<file path="src/rtl/sram_pkg.sv">
// Shared types and helpers for the parametrised data SRAM.
// Optional per-byte parity storage is enabled with the RAM_PARITY_EN macro.
package sram_pkg;

    typedef enum logic [0:0] {
        IDLE  = 1'b0,
        CLEAR = 1'b1
    } state_e;

    localparam int BYTE_W = 8;

    // Even parity: the stored bit makes the total count of ones even.
    function automatic logic byte_parity(input logic [7:0] b);
        return ^b;
    endfunction

endpackage

</file>
<file path="src/rtl/sram_clear_ctrl.sv">
// Sequential clear engine: sweeps every word to zero, one per clock, and
// reports busy while the sweep is in progress.
//
// state | meaning
// IDLE  | array available for accesses; clr_req starts a sweep
// CLEAR | zeroing mem[clr_ptr] each cycle; accesses are ignored
module sram_clear_ctrl
    import sram_pkg::*;
#(
    parameter int DEPTH      = 16,
    parameter int AW         = 4,
    parameter int INIT_CLEAR = 1
) (
    input  logic          clk,
    input  logic          rst_n,
    input  logic          clr_req,
    output logic          busy,
    output logic          clr_we,
    output logic [AW-1:0] clr_addr
);

    localparam state_e        RST_STATE = (INIT_CLEAR != 0) ? CLEAR : IDLE;
    localparam logic [AW-1:0] LAST_ADDR = AW'(DEPTH - 1);

    state_e        state_q, state_d;
    logic [AW-1:0] ptr_q, ptr_d;

    always_ff @(posedge clk or negedge rst_n) begin
        if (!rst_n) begin
            state_q <= RST_STATE;
            ptr_q   <= '0;
        end else begin
            state_q <= state_d;
            ptr_q   <= ptr_d;
        end
    end

    always_comb begin
        state_d = state_q;
        ptr_d   = ptr_q;
        clr_we  = 1'b0;
        unique case (state_q)
            IDLE: begin
                if (clr_req) begin
                    state_d = CLEAR;
                    ptr_d   = '0;
                end
            end
            CLEAR: begin
                clr_we = 1'b1;
                // A request arriving mid-sweep is dropped; the sweep never restarts.
                if (ptr_q == LAST_ADDR) begin
                    state_d = IDLE;
                    ptr_d   = '0;
                end else begin
                    ptr_d = ptr_q + 1'b1;
                end
            end
            default: begin
                state_d = IDLE;
                ptr_d   = '0;
            end
        endcase
    end

    assign busy     = (state_q == CLEAR);
    assign clr_addr = ptr_q;

endmodule

</file>
<file path="src/rtl/param_sram.sv">
// Single-port synchronous data RAM with byte-lane writes, registered read
// bus, read-valid strobe and a sequential clear engine. Define RAM_PARITY_EN
// for per-byte parity storage with error injection and a parity_err strobe.
module param_sram
    import sram_pkg::*;
#(
    parameter int  DW         = 32,
    parameter int  DEPTH      = 16,
    parameter int  INIT_CLEAR = 1,
    localparam int NB         = DW / BYTE_W,
    localparam int AW         = (DEPTH > 1) ? $clog2(DEPTH) : 1
) (
    input  logic          clk,
    input  logic          rst_n,
    input  logic          cs,
    input  logic          wr_en,
    input  logic          rd_en,
    input  logic [NB-1:0] be,
    input  logic [AW-1:0] addr,
    input  logic [DW-1:0] wdata,
    input  logic          clr_req,
`ifdef RAM_PARITY_EN
    input  logic          par_flip,
    output logic          parity_err,
`endif
    output logic [DW-1:0] rdata,
    output logic          rvalid,
    output logic          busy
);

    logic [DW-1:0] mem [DEPTH];

    logic          busy_w;
    logic          clr_we;
    logic [AW-1:0] clr_addr;

    sram_clear_ctrl #(
        .DEPTH     (DEPTH),
        .AW        (AW),
        .INIT_CLEAR(INIT_CLEAR)
    ) u_clear_ctrl (
        .clk     (clk),
        .rst_n   (rst_n),
        .clr_req (clr_req),
        .busy    (busy_w),
        .clr_we  (clr_we),
        .clr_addr(clr_addr)
    );

    logic          acc, in_range, do_wr, do_rd;
    logic [DW-1:0] old_word, merged, rd_word;
    logic [DW-1:0] rdata_q, rdata_d;
    logic          rvalid_q;

    assign acc      = cs && !busy_w;
    // Only non-power-of-two depths can present an address past the array.
    assign in_range = (32'(addr) < DEPTH);
    assign do_wr    = acc && wr_en && in_range;
    assign do_rd    = acc && rd_en;
    assign old_word = in_range ? mem[addr] : '0;

    always_comb begin
        merged = old_word;
        for (int i = 0; i < NB; i++) begin
            if (be[i]) merged[i*BYTE_W +: BYTE_W] = wdata[i*BYTE_W +: BYTE_W];
        end
    end

    // Write-first: a combined write+read returns the merged word.
    assign rd_word = wr_en ? merged : old_word;

    always_comb begin
        rdata_d = rdata_q;
        if (do_rd) rdata_d = in_range ? rd_word : '0;
    end

    always_ff @(posedge clk) begin
        if (clr_we) begin
            mem[clr_addr] <= '0;
        end else if (do_wr) begin
            mem[addr] <= merged;
        end
    end

    always_ff @(posedge clk or negedge rst_n) begin
        if (!rst_n) begin
            rdata_q  <= '0;
            rvalid_q <= 1'b0;
        end else begin
            rdata_q  <= rdata_d;
            rvalid_q <= do_rd;
        end
    end

`ifdef RAM_PARITY_EN
    logic [NB-1:0] par_mem [DEPTH];
    logic [NB-1:0] old_par, wr_par, merged_par, rd_par, par_mis;
    logic          perr_q, perr_d;

    assign old_par = in_range ? par_mem[addr] : '0;

    always_comb begin
        wr_par     = '0;
        merged_par = old_par;
        for (int i = 0; i < NB; i++) begin
            wr_par[i] = byte_parity(wdata[i*BYTE_W +: BYTE_W]) ^ par_flip;
            if (be[i]) merged_par[i] = wr_par[i];
        end
    end

    assign rd_par = wr_en ? merged_par : old_par;

    always_comb begin
        par_mis = '0;
        for (int i = 0; i < NB; i++) begin
            par_mis[i] = byte_parity(rd_word[i*BYTE_W +: BYTE_W]) ^ rd_par[i];
        end
    end

    assign perr_d = do_rd && in_range && (|par_mis);

    always_ff @(posedge clk) begin
        if (clr_we) begin
            par_mem[clr_addr] <= '0;
        end else if (do_wr) begin
            par_mem[addr] <= merged_par;
        end
    end

    always_ff @(posedge clk or negedge rst_n) begin
        if (!rst_n) begin
            perr_q <= 1'b0;
        end else begin
            perr_q <= perr_d;
        end
    end

    assign parity_err = perr_q;
`endif

    assign rdata  = rdata_q;
    assign rvalid = rvalid_q;
    assign busy   = busy_w;

endmodule

</file>
<file path="config.mk">
export PLATFORM = ihp-sg13g2
export DESIGN_NAME = param_sram
export DESIGN_NICKNAME = d
export VERILOG_FILES = /design/src/rtl/sram_pkg.sv /design/src/rtl/sram_clear_ctrl.sv /design/src/rtl/param_sram.sv
export SDC_FILE = /design/constraint.sdc
export NUM_CORES = 1
export LEC_CHECK = 0
export BUFFER_PORTS_ARGS = -buffer_cell sg13g2_buf_2
export CAP_MARGIN = 20
export CORE_ASPECT_RATIO = 0.8
export CORE_MARGIN = 20
export CORE_UTILIZATION = 45
export CTS_BUF_LIST = sg13g2_buf_8
export DETAILED_ROUTE_END_ITERATION = 12
export PLACE_DENSITY = 0.73
export SLEW_MARGIN = 20
export SYNTH_ARGS = -nofsm -noshare
export SYNTH_HDL_FRONTEND = slang
export SYNTH_HIERARCHICAL = 1
export SYNTH_SLANG_ARGS = --single-unit
export TNS_END_PERCENT = 1
</file>
<file path="constraint.sdc">
create_clock -name clk -period 1.4 [get_ports clk]
set_input_delay 0.28 -clock clk [delete_from_list [all_inputs] [get_ports clk]]
set_output_delay 0.28 -clock clk [all_outputs]
set_load 0.1 [all_outputs]
</file>
==> impl_metrics.py, run 1 <==
metrics = {
    "sta": {
        "drv_fanout": 1,
        "hold_slack_ns": 0.141,
        "finalHoldViolations": 0,
        "setup_slack_ns": -0.192,
        "layout_min_cycle_time_ns": 1.59,
        "rsz0062_at_grt": "yes",
        "finalCritPeriodShare_pct": 114,
        "relSlewSlack_pct": 85.7,
        "skew_ns": 0.0153,
        "finalSetupViolCount": 364,
        "fmax_mhz": 628,
        "tightestPinTransition_ns": 0.358,
        "drv_slew": 0,
    },
    "worst_hold_path": {
        "min_path_cells": 3,
        "worstHoldStart": "wdata[17]",
        "hold_class": "in2reg",
        "min_to": "rdata[17]$_DFFE_PN0P_",
    },
    "setup_path": {
        "r2r_start": "u_clear_ctrl/busy$_DFF_PN1_",
        "critical_path_required_ns": 1.65,
        "worst_ep_arrival_time_ns": 1.84,
        "critPathMaxFanout": 8,
        "start_kind": "register",
        "r2r-end": "mem[5][19]$_DFFE_PP_",
        "critical_path.endpoint_type": "register",
        "worst-r2r-cell-count": 11,
        "worst-setup-path-type": "reg2reg",
        "r2r_slack_ns": -0.19,
    },
    "clock_network": {
        "cts_buffer_depth": 3,
        "cts-root-buf": "buf_8",
        "numCtsBuffers": 86,
        "clkTransAtPathRegs_ns": 0.04,
        "cts.sinks": 550,
        "cts-htree-levels": 4,
        "clk-insertion-delay-late_ns": 0.36,
        "cts_tree": "built",
    },
    "routing": {
        "wl_per_cell_um": 30.3,
        "viasPerCell": 5.97,
        "remaining_drc_errors": 0,
        "antenna_left": 0,
        "drtIter0Drc": 1222,
        "vias": 22400,
        "first_pass_iters": 5,
        "routed_wl_um": 114000,
    },
    "grt": {
        "grtUsagemetal2_pct": 23.0,
        "grt_pass1_vias": 22900,
        "grt_use_total_pct": 10.0,
        "antenna_found_initial": 0,
        "grt_overflow": 0,
        "use_metal4_pct": 0.128,
        "grtUsagemetal3_pct": 17.5,
        "grt_pass1_wl_um": 169000,
        "grt_max_degree": 17,
        "grt.busiest_layer": "Metal2",
    },
    "floorplan": {
        "pin_count": 80,
        "row_count": 79,
        "dieArea_um2": 144000,
        "initial_core_util_pct": 45.8,
        "die_y_um": 344,
        "die_w_um": 420,
        "fp.coreArea_um2": 113000,
        "tapCellCount": 0,
    },
    "cells_and_area": {
        "final_cell_mix": "dfrbpq_1, tiehi, mux2_1",
        "final_cells": 3756,
        "final_common_cell": "dfrbpq_1",
        "antennaDiodeCount": 0,
        "nets": 3792,
        "finalCoreUtilization_pct": 56.2,
        "final_cell_area_um2": 63600,
        "areaGrowthSynthToFinish_pct": 22.5,
        "drive_above_1_share_pct": 18.7,
    },
    "synth": {
        "synth-seq-area-share_pct": 51.9,
        "syn-cell-area_um2": 51900,
        "ys_types": 41,
        "syn_avg_cell_area_um2": 19.0,
        "synth_top_cell_area_share_pct": 51.9,
        "synth_area_leaders": "dfrbpq_1, mux2_1, o21ai_1",
        "ys.flop_type": "dfrbpq_1",
        "synth-seq-cells": 550,
        "ys_warn_count": 4,
        "yosys.area.top_type": "dfrbpq_1",
        "synthCells": 2738,
    },
    "job": {
        "maxCapViolations": 0,
    },
    "placement": {
        "post-place-ws_ns": -0.409,
        "dp_hpwl_um": 88300,
        "io_buffers": 79,
        "post_dp_cell_area_um2": 59900,
        "place_congestion": 0.488,
        "dp.cells": 3631,
    },
    "status": {
        "violations": "max-fanout violations, negative setup slack",
        "status": "finished with violations",
    },
    "power_and_ir_drop": {
        "power.density_nw_per_um2": 776,
        "leakagePower_nw": 3560,
        "vdd_ir_drop_max_mv": 10.6,
    },
}
## how the worst max path moves through the flow
stage                                     start  depth (start not counted)  slack, ns              endpoint
CTS                 u_clear_ctrl/busy$_DFF_PN1_                         10      -0.09  mem[7][26]$_DFFE_PP_
detailed placement                      addr[2]                          9      -0.41  mem[5][31]$_DFFE_PP_
global route        u_clear_ctrl/busy$_DFF_PN1_                         11      -0.31   mem[5][1]$_DFFE_PP_
global placement                             cs                          9      -0.38   mem[1][6]$_DFFE_PP_
floorplan           u_clear_ctrl/busy$_DFF_PN1_                         12      -0.07  mem[3][20]$_DFFE_PP_
finish              u_clear_ctrl/busy$_DFF_PN1_                         11      -0.19  mem[5][19]$_DFFE_PP_
## synth_stat cells (38+ instances only)
cell,instances
and2_1,38
a21oi_1,260
buf_2,84
a221oi_1,93
o21ai_1,319
buf_4,123
dfrbpq_1,550
mux2_1,335
buf_1,57
nand2_1,254
nand2b_1,53
buf_8,61
nor2_1,267
## state kept, by name, summed over array words and instances (netlist names)
name / cells
mem: 512
rdata: 32
u_clear_ctrl/clr_addr: 4
rvalid: 1
u_clear_ctrl/busy: 1
## per-layer routing
metal | routed length [um] | vias up
Metal5 | 143 | -
Metal1 | - | 11500
Metal2 | 56300 | 10300
Metal4 | 4140 | 15
Metal3 | 53100 | 631
## what timing repair did
| item | CTS | global route |
|---|---|---|
| endpoints found under the setup margin | 503 | 507 |
| hold buffers | 0 | 0 |
| resized for setup | 55 | 128 |
| setup buffers | 9 | 23 |
| pin swaps | 12 | 27 |
## layout make-up
cell class / instances / area (um^2)
timing repair buffer: 739 / 9950
inverter: 31 / 191
sequential: 550 / 26900
clock buffer: 97 / 2290
clock inverter: 1 / 7.26
tie: 512 / 3720
fill: 5897 / 49700
multi-input combinational: 1826 / 20500
## per-stage QoR
stage | total power [mW] | setup TNS, ns
4_1_cts | 48.5 | -2.88
5_1_grt | 51.1 | -67.42
3_3_place_gp | 38.9 | -143.98
2_1_floorplan | 35.4 | -8.80
3_5_place_dp | 39.2 | -160.34
6_report | 49.4 | -25.70
## power breakdown
group | total, mW | switching [mW] | internal, mW
clock network | 9.16 | 4.07 | 5.09
registers | 27.8 | 1.37 | 26.4
logic | 12.4 | 6.74 | 5.69
## worst max-delay path, stage by stage (launching register included)
cell      delay, ns
dfrbpq_2       0.22
inv_8          0.04
buf_8          0.07
nand3b_1       0.14
o21ai_1        0.18
buf_4          0.16
buf_1          0.08
buf_2          0.08
and2_2         0.15
buf_8          0.11
buf_1          0.09
mux2_1         0.16
## logic make-up after synthesis
| logic type | synth area share (%) |
|---|---|
| AND/OR/NAND/NOR | 12.0 |
| other | 0.0140 |
| flip-flops | 51.9 |
| AO/OA/AOI/OAI | 14.2 |
| buffers and inverters | 9.26 |
| multiplexers | 12.5 |
| XOR/XNOR | 0.0559 |
Power figures use the tool's default switching activity.
==> run 2, diff against run 1 <==
Settings changed: CORE_UTILIZATION 45 to 39, PLACE_DENSITY 0.73 to 0.66.
==> run 2 against run 1 <==
The flow still finishes with violations (max-fanout violations, negative setup slack). Register-to-register slack better by 0.098 ns. Combinational power about the same. First-iteration DRC count down 1.5%. Total power down 0.35%. Routed wire length up 0.81%. Clock-buffer cell count unchanged. Sequential power about the same. Cell count up 0.61%. Clock power up 0.8%. Largest cell class unchanged.
==> impl_metrics.py, run 2 (synthesized netlist as in run 1, its figures left out) <==
metrics = {
    "routing": {
        "antenna_left": 0,
        "first_pass_iters": 5,
        "routed_wl_um": 115000,
        "vias": 22300,
        "drtIter0Drc": 1204,
        "viasPerCell": 5.89,
        "remaining_drc_errors": 0,
        "wl_per_cell_um": 30.3,
    },
    "clock_network": {
        "cts.sinks": 550,
        "cts_tree": "built",
        "clk-insertion-delay-late_ns": 0.38,
        "cts_hold_buf": 0,
        "numCtsBuffers": 86,
        "cts-root-buf": "buf_8",
        "cts-htree-levels": 4,
        "clkTransAtPathRegs_ns": 0.03,
        "cts_buffer_depth": 3,
    },
    "power_and_ir_drop": {
        "power.density_nw_per_um2": 769,
        "p_sw_mw": 12.1,
        "finalPower_mw": 49.2,
        "vdd_ir_drop_max_mv": 19.3,
        "leakagePower_nw": 4630,
        "p_comb_share_pct": 24.8,
        "power_frac_seq_pct": 56.4,
        "clkPwrFrac_pct": 18.8,
        "p_sw_share_pct": 24.6,
        "internal-power_mw": 37.1,
    },
    "grt": {
        "grt_pass1_vias": 23000,
        "grt_overflow": 0,
        "antenna_found_initial": 0,
        "grt_max_degree": 17,
        "grt_pass1_wl_um": 171000,
        "grt_use_total_pct": 8.96,
    },
    "sta": {
        "fmax_mhz": 669,
        "tightestPinTransition_ns": 0.471,
        "tns_ns": -10.25,
        "finalCritPeriodShare_pct": 107,
        "setup_slack_ns": -0.0944,
        "skew_ns": 0.0161,
        "rsz0062_at_grt": "yes",
        "drv_fanout": 1,
        "relSlewSlack_pct": 81.2,
        "drv_slew": 0,
        "finalSetupViolCount": 284,
        "layout_min_cycle_time_ns": 1.49,
        "finalHoldViolations": 0,
    },
    "cells_and_area": {
        "final_common_cell": "dfrbpq_1",
        "final_cell_area_um2": 63900,
        "final_cell_mix": "dfrbpq_1, tiehi, mux2_1",
        "nets": 3814,
        "final_cells": 3779,
        "regMostFlops": "mem",
        "drive_above_1_share_pct": 19.0,
        "antennaDiodeCount": 0,
        "largest_register_ffs": 512,
        "areaGrowthSynthToFinish_pct": 23.2,
    },
    "placement": {
        "place_congestion": 0.483,
        "io_buffers": 79,
        "post-place-ws_ns": -0.484,
        "post_dp_cell_area_um2": 60300,
        "dp.cells": 3651,
        "dp_hpwl_um": 89600,
    },
    "floorplan": {
        "fp.coreArea_um2": 131000,
        "tapCellCount": 0,
        "row_count": 85,
        "die_y_um": 366,
        "initial_core_util_pct": 39.6,
        "pin_count": 80,
        "dieArea_um2": 164000,
        "die_w_um": 448,
    },
    "status": {
        "violations": "max-fanout violations, negative setup slack",
        "status": "finished with violations",
    },
    "setup_path": {
        "critical_path_required_ns": 1.65,
        "critical_path.endpoint_type": "register",
        "worst-setup-path-type": "reg2reg",
        "critPathMaxFanout": 7,
        "worst_ep_arrival_time_ns": 1.74,
        "start_kind": "register",
    },
    "worst_hold_path": {
        "hold_class": "in2reg",
    },
    "job": {
        "maxCapViolations": 0,
    },
}
[run 2: routing by layer]
layer	GRT usage [%]	wire, um	vias up
Metal2	19.9	55300	10300
Metal3	16.2	56300	468
Metal5	0	19	-
Metal4	0	3040	8
Metal1	-	-	11500
[run 2: repair_timing]
item	in CTS	in global routing
endpoints found under the setup margin	424	537
gates resized for setup	58	119
pin swaps	22	46
setup buffers	10	20
[run 2: worst max-delay path, stage by stage (launching register included)]
cell      delay [ns]
dfrbpq_2        0.21
inv_8           0.04
nand2b_2        0.09
buf_8           0.08
buf_1           0.08
nor2_2          0.05
o21ai_1         0.25
and2_2          0.27
buf_8           0.13
mux2_1          0.17
[run 2: through the flow]
step	hold WS (ns)	util [%]
6_report	0.132	48.8
5_1_grt	0.0776	48.8
4_1_cts	0.0842	48.1
3_5_place_dp	0.274	46.0
3_3_place_gp	0.271	46.0
2_1_floorplan	0.260	-
[run 2: cell type report]
class | count | area [um^2]
clock inverters | 2 | 10.9
flip-flops and latches | 550 | 26900
inverters | 31 | 192
multi-input cells | 1826 | 20500
fillers | 7369 | 67000
clock buffers | 97 | 2290
tie cells | 512 | 3720
repair buffers | 761 | 10200
[run 2: worst paths after layout]
path | startpoint | endpoint | slack, ns | cells past startpoint
setup / recovery | u_clear_ctrl/busy$_DFF_PN1_ | mem[9][17]$_DFFE_PP_ | -0.09 | 9
hold / removal | wdata[28] | rdata[28]$_DFFE_PN0P_ | 0.13 | 3
setup reg to reg | u_clear_ctrl/busy$_DFF_PN1_ | mem[9][17]$_DFFE_PP_ | -0.09 | 9
hold reg to reg | mem[11][11]$_DFFE_PP_ | mem[11][11]$_DFFE_PP_ | 0.28 | 2
max in group asynchronous | rst_n | rdata[26]$_DFFE_PN0P_ | 0.77 | 2
min in group asynchronous | rst_n | u_clear_ctrl/clr_addr[2]$_DFFE_PN0P_ | 0.25 | 1
[run 2: power by group through the flow]
stage / Sequential [mW] / Combinational (mW) / Clock, mW
after floorplan: 28.8 / 6.61 / 0
after global placement: 27.9 / 11.2 / 0
after detailed placement: 27.9 / 11.4 / 0
after CTS: 27.7 / 11.7 / 9.28
after global routing: 28.0 / 13.2 / 9.85
final: 27.8 / 12.2 / 9.23
==> run 3, diff against run 2 <==
Settings changed: CELL_PAD_IN_SITES_DETAIL_PLACEMENT set to 1, CELL_PAD_IN_SITES_GLOBAL_PLACEMENT set to 1, PLACE_DENSITY 0.66 to 0.75.
==> run 3 against run 2 <==
The flow still finishes with violations (max-fanout violations, negative setup slack). Final area grew 0.56%. Die area unchanged. Clock power rose by 0.8%. Critical path depth up 2. Cell count is 0.11% lower. Routed wire length increased by 10%. Largest cell class unchanged. Worst hold slack better by 0.0019 ns. Combinational power up 7%. Sequential share of layout area fell by 0.24 points. First-iteration DRC count is 21% lower. Clock skew is 0.0038 ns lower. Via count about the same.
==> impl_metrics.py, run 3 (synthesized netlist as in run 1, its figures left out) <==
metrics = {
    "setup_path": {
        "worstPathCellList": "inv_8 -> nand2b_2 -> buf_8 -> buf_16 -> nor4_2 -> a21o_1 -> buf_1 -> and2_2 -> buf_8 -> buf_8 -> mux2_1",
        "worst-setup-path-type": "reg2reg",
        "critPathMaxFanout": 7,
        "start_kind": "register",
        "crit_path_frequent_cell": "buf_8",
        "critical_path_required_ns": 1.65,
        "crit_path_max_incr_delay_ns": 0.22,
        "cpMaxStageDelayCell": "dfrbpq_2",
        "worst-r2r-cell-count": 11,
        "worst_ep_arrival_time_ns": 1.81,
        "critical_path.endpoint_type": "register",
    },
    "routing": {
        "viasPerCell": 5.90,
        "drt-metal2-wl_um": 63800,
        "routed_wl_um": 126000,
        "vias": 22300,
        "first_pass_iters": 4,
        "wl_per_cell_um": 33.4,
        "drtIter0Drc": 952,
        "remaining_drc_errors": 0,
        "metal3_length_um": 59900,
        "antenna_left": 0,
        "dr_wl_metal4_um": 2380,
    },
    "status": {
        "violations": "max-fanout violations, negative setup slack",
        "status": "finished with violations",
    },
    "sta": {
        "drv_slew": 0,
        "relSlewSlack_pct": 86.5,
        "fmax_mhz": 640,
        "finalSetupViolCount": 421,
        "skew_ns": 0.0123,
        "finalHoldViolations": 0,
        "rsz0062_at_grt": "yes",
        "setup_slack_ns": -0.162,
        "layout_min_cycle_time_ns": 1.56,
        "hold_slack_ns": 0.134,
        "tightestPinTransition_ns": 0.339,
        "finalCritPeriodShare_pct": 112,
        "drv_fanout": 1,
    },
    "power_and_ir_drop": {
        "power.density_nw_per_um2": 779,
        "leakagePower_nw": 4270,
        "finalPower_mw": 50.1,
        "vdd_ir_drop_max_mv": 12.8,
    },
    "clock_network": {
        "cts_tree": "built",
        "clkTransAtPathRegs_ns": 0.03,
        "cts_buffer_depth": 3,
        "clk-insertion-delay-late_ns": 0.37,
        "numCtsBuffers": 86,
        "cts.sinks": 550,
        "cts-root-buf": "buf_8",
        "cts-htree-levels": 4,
    },
    "floorplan": {
        "tapCellCount": 0,
        "initial_core_util_pct": 39.6,
        "row_count": 85,
        "fp.coreArea_um2": 131000,
        "dieArea_um2": 164000,
        "pin_count": 80,
        "die_y_um": 366,
        "die_w_um": 448,
    },
    "cells_and_area": {
        "final_cell_mix": "dfrbpq_1, tiehi, mux2_1",
        "final_cell_area_um2": 64300,
        "areaGrowthSynthToFinish_pct": 23.9,
        "nets": 3810,
        "drive_above_1_share_pct": 20.6,
        "regMostFlops": "mem",
        "antennaDiodeCount": 0,
        "finalCoreUtilization_pct": 49.1,
        "largest_register_ffs": 512,
        "final_common_cell": "dfrbpq_1",
    },
    "grt": {
        "grt_use_total_pct": 9.76,
        "antenna_found_initial": 0,
        "grt_pass1_vias": 24100,
        "grt_pass1_wl_um": 185000,
        "grt_max_degree": 17,
        "grt_overflow": 0,
    },
    "placement": {
        "place_congestion": 0.484,
        "io_buffers": 79,
        "post-place-ws_ns": -0.770,
        "post_dp_cell_area_um2": 60100,
        "dp_hpwl_um": 97900,
    },
    "worst_hold_path": {
        "min_path_cells": 3,
        "hold_class": "in2reg",
    },
    "job": {
        "maxCapViolations": 0,
    },
}
run 3: cell types whose count changed in the layout (fill, tap and decap cells not counted), moves of 6 or more:
cell	before	now
buf_16	26	33
a21oi_1	232	205
nor2_2	16	28
buf_1	276	252
nor3_2	16	10
buf_2	191	214
buf_4	110	99
a21oi_2	42	69
nor2_1	253	241
nor3_1	16	22
run 3: repair_timing:
action,CTS,global route
setup endpoints to repair,508,504
resized for setup,89,179
hold buffers,0,0
pin swaps,17,36
setup buffers,28,15
run 3: metal layers:
layer	vias up	part of all wire, %	track usage [%]
Metal5	-	0.078	0
Metal4	10	1.9	0.195
Metal3	327	48	17.1
Metal2	10400	51	22.2
Metal1	11500	-	-
run 3: layout make-up:
cell class	instances	area, um^2
Clock buffer	97	2290
Inverter	31	191
Clock inverter	2	10.9
Fill cell	8501	66600
Multi-Input combinational cell	1826	20700
Tie cell	512	3720
Timing Repair Buffer	757	10500
Sequential cell	550	26900
run 3: worst paths after layout:
path / start / endpoint / slack [ns]
min: wdata[4] / rdata[4]$_DFFE_PN0P_ / 0.13
min reg2reg: mem[6][2]$_DFFE_PP_ / mem[6][2]$_DFFE_PP_ / 0.28
max: u_clear_ctrl/busy$_DFF_PN1_ / mem[3][20]$_DFFE_PP_ / -0.16
max in group asynchronous: rst_n / rdata[12]$_DFFE_PN0P_ / 0.83
max reg2reg: u_clear_ctrl/busy$_DFF_PN1_ / mem[3][20]$_DFFE_PP_ / -0.16
min in group asynchronous: rst_n / rdata[6]$_DFFE_PN0P_ / 0.28
run 3: stage by stage:
| stage | TNS [ns] | cells |
|---|---|---|
| final | -28.10 | 3775 |
| after global routing | -64.35 | 3775 |
| after CTS | -1.59 | 3763 |
| after detailed placement | -198.22 | 3637 |
| after global placement | -158.03 | 3634 |
| after floorplan | -8.80 | 3249 |
run 3: critical path: cells and delay by family, from the launching register on:
family,cells,cell delay (ns)
AO/OA/AOI/OAI,1,0.14
multiplexers,1,0.16
AND/OR/NAND/NOR,3,0.41
buffers and inverters,6,0.51
flip-flops,1,0.22
run 3: where the power goes:
group	switching, mW	internal (mW)
Sequential	1.29	26.4
Clock	4.20	5.10
Combinational	7.15	5.97
